===== src/rtl/cpu_pkg.sv =====
// rtl/cpu_pkg.sv - shared cpu opcodes, memory-stage states and writeback decode
package cpu_pkg;

    localparam logic [3:0] ADD_OP  = 4'h0;
    localparam logic [3:0] SUB_OP  = 4'h1;
    localparam logic [3:0] MUL_OP  = 4'h2;
    localparam logic [3:0] DIV_OP  = 4'h3;
    localparam logic [3:0] AND_OP  = 4'h4;
    localparam logic [3:0] OR_OP   = 4'h5;
    localparam logic [3:0] XOR_OP  = 4'h6;
    localparam logic [3:0] ADDI_OP = 4'h7;
    localparam logic [3:0] LW_OP   = 4'h8;
    localparam logic [3:0] SW_OP   = 4'h9;
    localparam logic [3:0] BEQ_OP  = 4'hA;
    localparam logic [3:0] BGT_OP  = 4'hB;
    localparam logic [3:0] BGE_OP  = 4'hC;
    localparam logic [3:0] JMP_OP  = 4'hD;

    typedef enum logic [1:0] {
        IDLE = 2'd0,
        REQ  = 2'd1,
        WAIT = 2'd2
    } mem_state_t;

    // Register-file write enable for an opcode; shared with the decode stage.
    function automatic logic rf_we(input logic [3:0] op);
        case (op)
            ADD_OP, SUB_OP, MUL_OP, DIV_OP,
            AND_OP, OR_OP, XOR_OP, ADDI_OP, LW_OP: rf_we = 1'b1;
            default:                               rf_we = 1'b0;
        endcase
    endfunction

endpackage


===== src/rtl/mem_stage.sv =====
// rtl/mem_stage.sv - pipeline memory stage: pass-through ALU results, LW/SW to data memory
module mem_stage
    import cpu_pkg::*;
#(
    parameter int DATAWIDTH = 32,
    parameter int REGW      = 5
) (
    input  logic                 clk_i,
    input  logic                 rst_i,
    input  logic                 valid_i,
    output logic                 ready_o,
    input  logic [3:0]           opcode_i,
    input  logic [DATAWIDTH-1:0] alu_result_i,
    input  logic [DATAWIDTH-1:0] store_data_i,
    input  logic [REGW-1:0]      rd_i,
    output logic                 mem_req_o,
    output logic                 mem_we_o,
    output logic [DATAWIDTH-1:0] mem_addr_o,
    output logic [DATAWIDTH-1:0] mem_wdata_o,
    input  logic                 mem_gnt_i,
    input  logic                 mem_rvalid_i,
    input  logic [DATAWIDTH-1:0] mem_rdata_i,
    output logic                 wb_valid_o,
    output logic                 wb_we_o,
    output logic [REGW-1:0]      wb_rd_o,
    output logic [DATAWIDTH-1:0] wb_data_o,
    output logic                 misalign_o
);

    mem_state_t             r_state;
    mem_state_t             w_next_state;
    logic [DATAWIDTH-1:0]   r_addr;
    logic [DATAWIDTH-1:0]   r_wdata;
    logic [REGW-1:0]        r_rd;
    logic                   r_mem_we;
    logic                   r_wb_valid;
    logic                   r_wb_we;
    logic [REGW-1:0]        r_wb_rd;
    logic [DATAWIDTH-1:0]   r_wb_data;
    logic                   r_misalign;

    logic w_accept;
    logic w_is_mem;
    logic w_misaligned;

    assign w_accept     = valid_i && (r_state == IDLE);
    assign w_is_mem     = (opcode_i == LW_OP) || (opcode_i == SW_OP);
    assign w_misaligned = (alu_result_i[1:0] != 2'b00);

    assign ready_o     = (r_state == IDLE);
    assign mem_req_o   = (r_state == REQ);
    assign mem_we_o    = r_mem_we;
    assign mem_addr_o  = r_addr;
    assign mem_wdata_o = r_wdata;
    assign wb_valid_o  = r_wb_valid;
    assign wb_we_o     = r_wb_we;
    assign wb_rd_o     = r_wb_rd;
    assign wb_data_o   = r_wb_data;
    assign misalign_o  = r_misalign;

    // State register; reset abandons any outstanding memory transaction.
    always_ff @(posedge clk_i) begin
        if (rst_i) begin
            r_state <= IDLE;
        end else begin
            r_state <= w_next_state;
        end
    end

    // Next state: aligned LW/SW go to memory, stores finish on grant, loads wait for rvalid.
    always_comb begin
        w_next_state = r_state;
        case (r_state)
            IDLE: begin
                if (w_accept && w_is_mem && !w_misaligned) begin
                    w_next_state = REQ;
                end
            end
            REQ: begin
                if (mem_gnt_i) begin
                    w_next_state = r_mem_we ? IDLE : WAIT;
                end
            end
            WAIT: begin
                if (mem_rvalid_i) begin
                    w_next_state = IDLE;
                end
            end
            default: w_next_state = IDLE;
        endcase
    end

    // Request latches and registered writeback; wb fields hold when no pulse is issued.
    always_ff @(posedge clk_i) begin
        if (rst_i) begin
            r_addr     <= '0;
            r_wdata    <= '0;
            r_rd       <= '0;
            r_mem_we   <= 1'b0;
            r_wb_valid <= 1'b0;
            r_wb_we    <= 1'b0;
            r_wb_rd    <= '0;
            r_wb_data  <= '0;
            r_misalign <= 1'b0;
        end else begin
            r_wb_valid <= 1'b0;
            r_misalign <= 1'b0;
            case (r_state)
                IDLE: begin
                    if (w_accept) begin
                        if (w_is_mem && w_misaligned) begin
                            r_wb_valid <= 1'b1;
                            r_misalign <= 1'b1;
                            r_wb_we    <= 1'b0;
                            r_wb_rd    <= rd_i;
                            r_wb_data  <= alu_result_i;
                        end else if (w_is_mem) begin
                            r_addr   <= alu_result_i;
                            r_wdata  <= store_data_i;
                            r_rd     <= rd_i;
                            r_mem_we <= (opcode_i == SW_OP);
                        end else begin
                            r_wb_valid <= 1'b1;
                            r_wb_we    <= rf_we(opcode_i);
                            r_wb_rd    <= rd_i;
                            r_wb_data  <= alu_result_i;
                        end
                    end
                end
                REQ: begin
                    if (mem_gnt_i && r_mem_we) begin
                        r_wb_valid <= 1'b1;
                        r_wb_we    <= 1'b0;
                        r_wb_rd    <= r_rd;
                    end
                end
                WAIT: begin
                    if (mem_rvalid_i) begin
                        r_wb_valid <= 1'b1;
                        r_wb_we    <= 1'b1;
                        r_wb_rd    <= r_rd;
                        r_wb_data  <= mem_rdata_i;
                    end
                end
                default: ;
            endcase
        end
    end

endmodule


===== config.mk =====
export PLATFORM = asap7
export DESIGN_NAME = mem_stage
export DESIGN_NICKNAME = d
export VERILOG_FILES = /design/src/rtl/cpu_pkg.sv /design/src/rtl/mem_stage.sv
export SDC_FILE = /design/constraint.sdc
export NUM_CORES = 1
export LEC_CHECK = 0
export BUFFER_PORTS_ARGS = -buffer_cell BUFx4_ASAP7_75t_R
export CAP_MARGIN = 20
export CORE_UTILIZATION = 51
export CORNER = BC
export DETAILED_ROUTE_END_ITERATION = 8
export PLACE_DENSITY = 0.82
export SLEW_MARGIN = 20
export SYNTH_ARGS = -nofsm -noshare
export SYNTH_HDL_FRONTEND = slang
export SYNTH_SLANG_ARGS = --single-unit

===== constraint.sdc =====
# times in ps, capacitances in fF
create_clock -name clk_i -period 211 [get_ports clk_i]
set_input_delay 0 -clock clk_i [delete_from_list [all_inputs] [get_ports clk_i]]
set_output_delay 0 -clock clk_i [all_outputs]
set_load 3 [all_outputs]

-- Yosys cells after proc, flatten, opt, wreduce, memory -nomap -nowiden
Memories as Yosys holds them, arrays and structs flattened.
Cells that the tools add are included.
W data, S select, Z words.
- equal/unequal tests: 10
- multiplexer cells: 29
- bitwise gates (word level): 3
- reduce and logical (&&, ||, !) cells: 16
- operators by type and width (kind ; count):
    $mux W32 ; 4
    $pmux W32 S2 ; 1
    $mux W5 ; 5
    $pmux W5 S3 ; 1
    $mux W1 ; 11
    $eq A4 B4 Y1 const B ; 2
    $mux W2 ; 4
    $ne A2 B1 Y1 const B ; 4
    $reduce_and A4 Y1 ; 2
    $pmux W1 S3 ; 2
    $pmux W2 S3 ; 1
    $logic_and A1 B1 Y1 ; 5
    $reduce_and A5 Y1 ; 1
    $reduce_bool A2 Y1 ; 2
    $ne A3 B2 Y1 const B ; 1
    $not A1 Y1 ; 3
    $reduce_and A3 Y1 ; 1
    $reduce_bool A3 Y1 ; 1
    $reduce_or A3 Y1 ; 1
    $eq A2 B1 Y1 const B ; 1
    $eq A2 B2 Y1 const B ; 1
    $logic_not A2 Y1 ; 1
    $ne A2 B2 Y1 const B ; 1
    $logic_not A1 Y1 ; 1
    $logic_or A1 B1 Y1 ; 1
- bits in registers: 112
- ROM bits: 16
- logic and storage cells: 69
- memories kept: 1
- memories (name ; depth ; width ; read ports ; clocked after Yosys merged registers in ; write ports ; line ; source):
    (name not given) ; 16 ; 1 ; 1 ; 0 ; 0 ; cpu_pkg.sv:27 ; case (op)

-- Logic depth before layout (Yosys ltp)
Gate-level depths: netlist of the first run.
- depth after elaboration: 6
- gate-level depth with buffers: 8

-- Least setup slack after synthesis of the first run
Ideal clock, no wire load.
- kind: register to register
- from: reg r_state[0]
- to: reg r_addr[10], in the netlist mem_addr_o[10]
- library setup time: 15.2 ps
- arrival: 172.1 ps
- required time: 195.8 ps
- setup slack: 23.7 ps
- cell stages (with the launch flop): 8
- buffers on the path: 3
- clock period less this slack: 187.3 ps
- path through: DFFHQNx1 -> NAND3x1 -> OR5x1 -> BUFx3 -> BUFx12f -> BUFx12f -> NAND2x1 -> OA211x2
- cells in the longest elaborated chain, start to end: 3
- RTL lines (element ; line ; source):
    start: declaration ; mem_stage.sv:30 ; mem_state_t r_state;
    start signal: assignment ; mem_stage.sv:66 ; r_state <= w_next_state;
    $logic_not A2 Y1 * ; mem_stage.sv:46, mem_stage.sv:108 ;
    $logic_and A1 B1 Y1 ; mem_stage.sv:46 ; assign w_accept = valid_i && (r_state == IDLE);
    $reduce_and A4 Y1 (no source line) * ; - ;
    end signal: assignment ; mem_stage.sv:118 ; r_addr <= alu_result_i;
    end: declaration ; mem_stage.sv:32 ; logic [DATAWIDTH-1:0] r_addr;
Every way passes the cells marked *; elsewhere a longest branch is shown, timed or not.
A chain may end at the register's enable or synchronous reset.

-- Worst setup path in the final report of the first run
- from: reg r_state[0]
- to: reg r_wdata[19], in the netlist mem_wdata_o[19]
- cells in the longest elaborated chain, start to end: 3
- RTL lines (element ; line ; source):
    $logic_not A2 Y1 * ; mem_stage.sv:46, mem_stage.sv:108 ;
    $logic_and A1 B1 Y1 ; mem_stage.sv:46 ;
    $reduce_and A4 Y1 (no source line) * ; - ;
    end signal: assignment ; mem_stage.sv:119 ; r_wdata <= store_data_i;
    end: declaration ; mem_stage.sv:33 ; logic [DATAWIDTH-1:0] r_wdata;
Marked as above.

==> metrics.cfg, run 1 <==
[grt]
grt_max_degree = 49
grt_pass1_wl_um = 3160
grt.overflow.total = 0
grt.total_usage_pct = 12.7
grt_pass1_vias = 6624

[drt]
vias = 7258
wl_um = 2190
ant_nets = 0
m2Wirelength_um = 663
wl_per_cell_um = 2.02
wl_m4_um = 343
route.detailed.drc = 0
post_drt_via_cell_ratio = 6.68
drt_iter0_drc = 257
drtPass1Iterations = 4
wl_m3_um = 1050

[clock_tree]
path_clk_slew_ps = 23
cts.sink_count = 112
root_buffer = BUFx4
cts_tree = built
htreeDepth = 3
cts_resized = 0
clock_latency_ps = 50
postCtsSetupBuffers = 0
cts_buffers = 9
clk_path_buf_depth = 2

[synthesis]
synth_fp_nets = 663
synth_ff_type = DFFHQNx1
ys_warn_count = 1
synth_cell_types = 27
avgSynthCellArea_um2 = 0.131
syn_inst = 553
syn-cell-area_um2 = 72.6
ys_seq_elements = 112
async_reset_ff_share_pct = 0
ys_seq_area_share_pct = 45.0

[worst_setup_path]
start_kind = flop
r2r_slack_ps = 6
worst-path-max-fanout = 30
critPathBufInv = 2
worstPathCellList = NAND3x1 > OR5x2 > BUFx6f > NAND2x1 > OA211x2 > BUFx2
reg2reg_depth = 6
worstPathArrival_ps = 248
crit_type = flop to flop
r2r_start = r_state[0]
slowest_stage = OR5x2
critPathMaxStageDelay_ps = 51
cp.required_ps = 254
crit_family = simple AND/OR/NAND/NOR gates
end_kind = flop
r2r_end = mem_wdata_o[19]

[floorplan]
initial_utilization_pct = 52.7
core-area_um2 = 138
dieArea_um2 = 194
io_pins = 217
rows = 43
die_y_um = 13.9
die_w_um = 13.9

[place]
dp_hpwl_um = 1310
gp_congestion = 0.584
port_buffers = 216

[cells_and_area]
area_delta_synth_final_pct = 57.0
seq_area_um2 = 32.7
multi_input_area_um2 = 30.2
fin_nets = 1107
finish.utilization_pct = 82.7
final_cell_mix = BUFx2, BUFx4, DFFHQNx1
diodes = 0
final_common_cell = BUFx2
drive_above_1_share_pct = 61.3
nFillCells = 553

[timing]
setup_tns_ps = 0
period_minus_slack_ps = 205
rsz0062_at_grt = no
setup_viol = 0
hold_viol = 0
finalCritPeriodShare_pct = 97.1
slew_violations = 0
relSlewSlack_pct = 69.8
worstMarginPinSlew_ps = 96.7
max_freq_mhz = 4880
fin_skew_ps = 3.27

[run_status]
status = completed

[run]
cap_violations = 0

[power_and_ir_drop]
ir_drop_mv = 6.62
power.density_nw_per_um2 = 14200
leakage_nw = 74.8

[worst_hold_path]
whs_path_depth = 4
worstHoldStart = mem_rdata_i[12]
min_path_type = primary input to flop
hold_end = wb_data_o[12]

## repair_timing
action                                  CTS  global route
endpoints found under the setup margin    0            10
endpoints found under the hold margin   109            50
hold buffers                            168            82
## through the flow
step           total power, mW  setup WS [ps]  hold WS (ps)  cells  area, um^2
3_3_place_gp              1.13           10.9          13.6    822        94.2
2_1_floorplan            0.998           23.7         -5.27    553        72.6
6_report                  1.61           6.20          3.26   1087         114
3_5_place_dp              1.13           6.92          14.3    822        94.2
5_1_grt                   1.65           2.95        0.0431   1087         114
4_1_cts                   1.58           6.98         -26.8   1005         108
## cells in the mapped netlist, types with 2 or more instances
cell type  count  share of area (%)
DFFHQNx1     112                 45
INVx1        110                6.6
OA211x2      107                 17
NAND2x1       75                9.0
AND3x1        37                4.5
AO221x1       32                6.4
BUFx2         32                3.2
BUFx3         10                1.2
AO21x1         6               0.72
AND5x1         5               0.80
BUFx12f        5                1.8
AND2x2         2               0.24
BUFx6f         2               0.40
NAND3x1        2               0.44
NOR2x1         2               0.24
OR3x1          2               0.24
OR5x1          2               0.32
## sequential cells by signal, summed over array words and instances (netlist names)
| name | count |
|---|---|
| wb_valid_o | 1 |
| mem_wdata_o | 32 |
| mem_addr_o | 32 |
| wb_we_o | 1 |
| r_state | 2 |
| wb_data_o | 32 |
| wb_rd_o | 5 |
| mem_we_o | 1 |
| misalign_o | 1 |
| r_rd | 5 |
## how the worst max path moves through the flow
stage	startpoint	endpoint	cells past startpoint
floorplan	r_state[0]	mem_addr_o[10]	7
global placement	r_state[0]	wb_we_o	4
detailed placement	r_state[0]	wb_we_o	4
CTS	r_state[0]	mem_addr_o[10]	6
global route	r_state[0]	mem_wdata_o[26]	6
finish	r_state[0]	mem_wdata_o[19]	6
## power breakdown
group / internal, mW / switching, mW / total [mW]
Combinational: 0.215 / 0.132 / 0.347
Sequential: 0.828 / 0.0113 / 0.839
Clock: 0.169 / 0.259 / 0.428
## final cells by class
class | count | area share (%)
Sequential cell | 112 | 28.6
Multi-Input combinational cell | 280 | 26.5
Clock buffer | 13 | 1.28
Clock inverter | 2 | 0.128
Timing Repair Buffer | 483 | 37.0
Inverter | 111 | 4.28
Tap cell | 86 | 2.20
## cells by family (layout without fill, tap and decap cells)
group | Yosys count | count (layout) | share of synthesized area (%)
and+or+nand+nor | 130 | 130 | 16.2
xor gates and xnor gates | 1 | 1 | 0.221
buffers and inverters | 161 | 609 | 13.5
AOI/OAI and AO/OA | 149 | 149 | 25.2
DFF | 112 | 112 | 45.0
## worst register-to-register path, stage delays in order, from the launching register on
cell      delay [ps]
DFFHQNx1          50
NAND3x1           13
OR5x2             51
BUFx6f            31
NAND2x1           19
OA211x2           20
BUFx2             13
## routing by layer
| metal | GRT usage, % | share of wire, % |
|---|---|---|
| M2 | 25.8 | 30 |
| M6 | 0 | 0 |
| M3 | 24.6 | 48 |
| M5 | 5.99 | 6.3 |
| M7 | 0 | 0 |
| M4 | 5.95 | 16 |
No activity file was read; power rests on OpenSTA's default activity.
==> inputs of run 2 (changes only) <==
--- a/config.mk
+++ b/config.mk
@@ -5,12 +5,12 @@
 export SDC_FILE = /design/constraint.sdc
 export NUM_CORES = 1
 export LEC_CHECK = 0
-export BUFFER_PORTS_ARGS = -buffer_cell BUFx4_ASAP7_75t_R
 export CAP_MARGIN = 20
-export CORE_UTILIZATION = 51
+export CORE_UTILIZATION = 52
 export CORNER = BC
 export DETAILED_ROUTE_END_ITERATION = 8
-export PLACE_DENSITY = 0.82
+export DONT_BUFFER_PORTS = 1
+export PLACE_DENSITY = 0.7
 export SLEW_MARGIN = 20
 export SYNTH_ARGS = -nofsm -noshare
 export SYNTH_HDL_FRONTEND = slang
==> run 2 against run 1 <==
Net effect:
- the flow now finishes with violations (negative hold slack, negative setup slack)
- critical path depth unchanged
- sequential power about the same
- clock-buffer cell count unchanged
- register-to-register slack got worse by 20 ps
- via count decreased by 11%
- non-clock buffer count decreased by 176
- cell area decreased by 15%
- worst setup slack got worse by 20 ps
- cell count decreased by 16%
- global-route usage decreased by 2.3 points
==> metrics.cfg, run 2 (synthesized netlist as in run 1, its figures left out) <==
[run_status]
status = complete, but fails checks
failed_checks = negative hold slack, negative setup slack

[timing]
whs_ps = -22.3  ; -25.5 ps
setup_ws_ps = -14.0  ; -20.2 ps
relSlewSlack_pct = 61.5  ; -8.3 points
period_minus_slack_ps = 225  ; +20.2 ps
finalCritPeriodShare_pct = 107  ; +9.6 points
worstMarginPinSlew_ps = 123  ; +26.5 ps
setup_tns_ps = -114  ; -114 ps
setup_viol = 13  ; +13
max_freq_mhz = 4450  ; -9.0%
slew_violations = 0  ; unchanged
hold_viol = 70  ; +70
rsz0062_at_grt = yes
fin_skew_ps = 3.24  ; -0.0291 ps

[power_and_ir_drop]
p_clk_share_pct = 27.9  ; +1.4 points
pwr-share-comb_pct = 16.7  ; -4.8 points
power.density_nw_per_um2 = 15700  ; +11%
ir_drop_mv = 6.71  ; +1.4%
leakage_nw = 60.7  ; -19%
seqPwrFrac_pct = 55.4  ; +3.4 points
switching_power_mw = 0.382  ; -5.1%
p_sw_share_pct = 25.2  ; +0.27 points
intPower_mw = 1.13  ; -6.4%

[worst_setup_path]
reg2reg_depth = 6  ; unchanged
r2r_start = r_state[1]
start_kind = flop
crit_type = flop to flop
cp.required_ps = 252  ; -2 ps
r2r_slack_ps = -14  ; -20 ps
r2r_end = mem_addr_o[13]
worst-path-max-fanout = 50  ; +67%
worstPathArrival_ps = 266  ; +18 ps
end_kind = flop

[clock_tree]
cts_tree = built
clk_path_buf_depth = 2  ; unchanged
root_buffer = BUFx4
clock_latency_ps = 50  ; about the same
path_clk_slew_ps = 22  ; about the same
cts.sink_count = 112  ; unchanged
htreeDepth = 3  ; unchanged
cts_buffers = 9  ; unchanged

[place]
dp.cells = 606  ; -26%
gp_congestion = 0.618  ; +5.9%
port_buffers = 0  ; -100%
dp_hpwl_um = 1140  ; -14%
pre_cts_ws_ps = -1.64  ; -8.57 ps

[drt]
wl_um = 1960  ; -11%
route.detailed.drc = 0  ; unchanged
drt_iter0_drc = 201  ; -22%
wl_per_cell_um = 2.15  ; +6.4%
vias = 6431  ; -11%
ant_nets = 0  ; unchanged
post_drt_via_cell_ratio = 7.06  ; +5.7%
drtPass1Iterations = 4  ; unchanged

[cells_and_area]
instances_no_fill = 911  ; -16%
diodes = 0  ; unchanged
fin_nets = 931  ; -16%
nFillCells = 620  ; +12%
drive_above_1_share_pct = 54.7  ; -6.7 points
finish.utilization_pct = 70.6  ; -12 points
area_delta_synth_final_pct = 32.9
final_common_cell = BUFx2
final_cell_mix = BUFx2, DFFHQNx1, INVx1

[floorplan]
initial_utilization_pct = 53.1  ; +0.48 points
rows = 43  ; unchanged
die_w_um = 13.8  ; -0.83%
die_y_um = 13.8  ; -0.83%
dieArea_um2 = 191  ; -1.7%
io_pins = 217  ; unchanged
core-area_um2 = 137  ; -0.91%

[run]
cap_violations = 0  ; unchanged

[worst_hold_path]
whs_path_depth = 2  ; -2
min_path_type = primary input to flop
worstHoldStart = alu_result_i[0]
hold_end = wb_data_o[0]

[grt]
grt_pass1_vias = 5269  ; -20%
grt_max_degree = 90  ; +84%
grt_pass1_wl_um = 2580  ; -18%
grt.overflow.total = 0  ; unchanged
grt.total_usage_pct = 10.4  ; -2.3 points

==> run 2: critical path, cell delays in order, from the launching register on <==
cell and delay (ps):
DFFHQNx2 51, NAND3x1 12, OR5x2 39, BUFx3 16, BUFx6f 17, NAND2x1 21, OA211x2 22
==> run 2: cell type report <==
type / instances / area, um^2 / area share, %
inverters: 111 / 4.88 / 5.06
repair buffers: 307 / 24.0 / 24.9
well taps: 86 / 2.51 / 2.60
clock inverters: 2 / 0.146 / 0.151
multi-input cells: 280 / 30.9 / 32.0
flip-flops and latches: 112 / 32.7 / 33.9
clock buffers: 13 / 1.46 / 1.51
==> run 2: worst max-delay path by stage <==
stage                from             end  slack [ps]  depth (start not counted)
2_1_floorplan  r_state[0]  mem_addr_o[10]          24                          7
3_3_place_gp   r_state[1]  mem_wdata_o[6]           3                          5
3_5_place_dp   r_state[1]  mem_wdata_o[6]          -2                          5
4_1_cts        r_state[1]  mem_wdata_o[6]         0.9                          5
5_1_grt        r_state[1]  mem_addr_o[13]         -11                          6
6_report       r_state[1]  mem_addr_o[13]         -14                          6
==> run 2: timing repair <==
action,4_1_cts,5_1_grt
hold buffers,127,154
gates resized for setup,0,16
setup buffers,0,8
endpoints found under the setup margin,0,59
hold endpoints to repair,111,97
==> run 2: power groups by stage <==
stage                     Sequential, mW  Clock [mW]  Combinational [mW]
after floorplan                    0.870           0               0.128
after global placement             0.871           0               0.137
after detailed placement           0.871           0               0.138
after CTS                          0.839       0.427               0.189
after global routing               0.841       0.447               0.263
final                              0.840       0.422               0.254
==> run 2: routing by layer <==
layer / up-vias / GRT usage (%) / wire [um]
M7: - / 0 / 0
M6: 0 / 0 / 0
M5: 2 / 6.19 / 150
M4: 143 / 5.44 / 258
M3: 563 / 19.2 / 930
M2: 3299 / 20.8 / 615
M1: 2424 / - / -
==> run 2: stage by stage <==
step	power [mW]	cell area [um^2]
3_3_place_gp	1.01	72.6
6_report	1.52	96.5
5_1_grt	1.55	96.5
2_1_floorplan	0.998	72.6
3_5_place_dp	1.01	72.6
4_1_cts	1.46	83.5
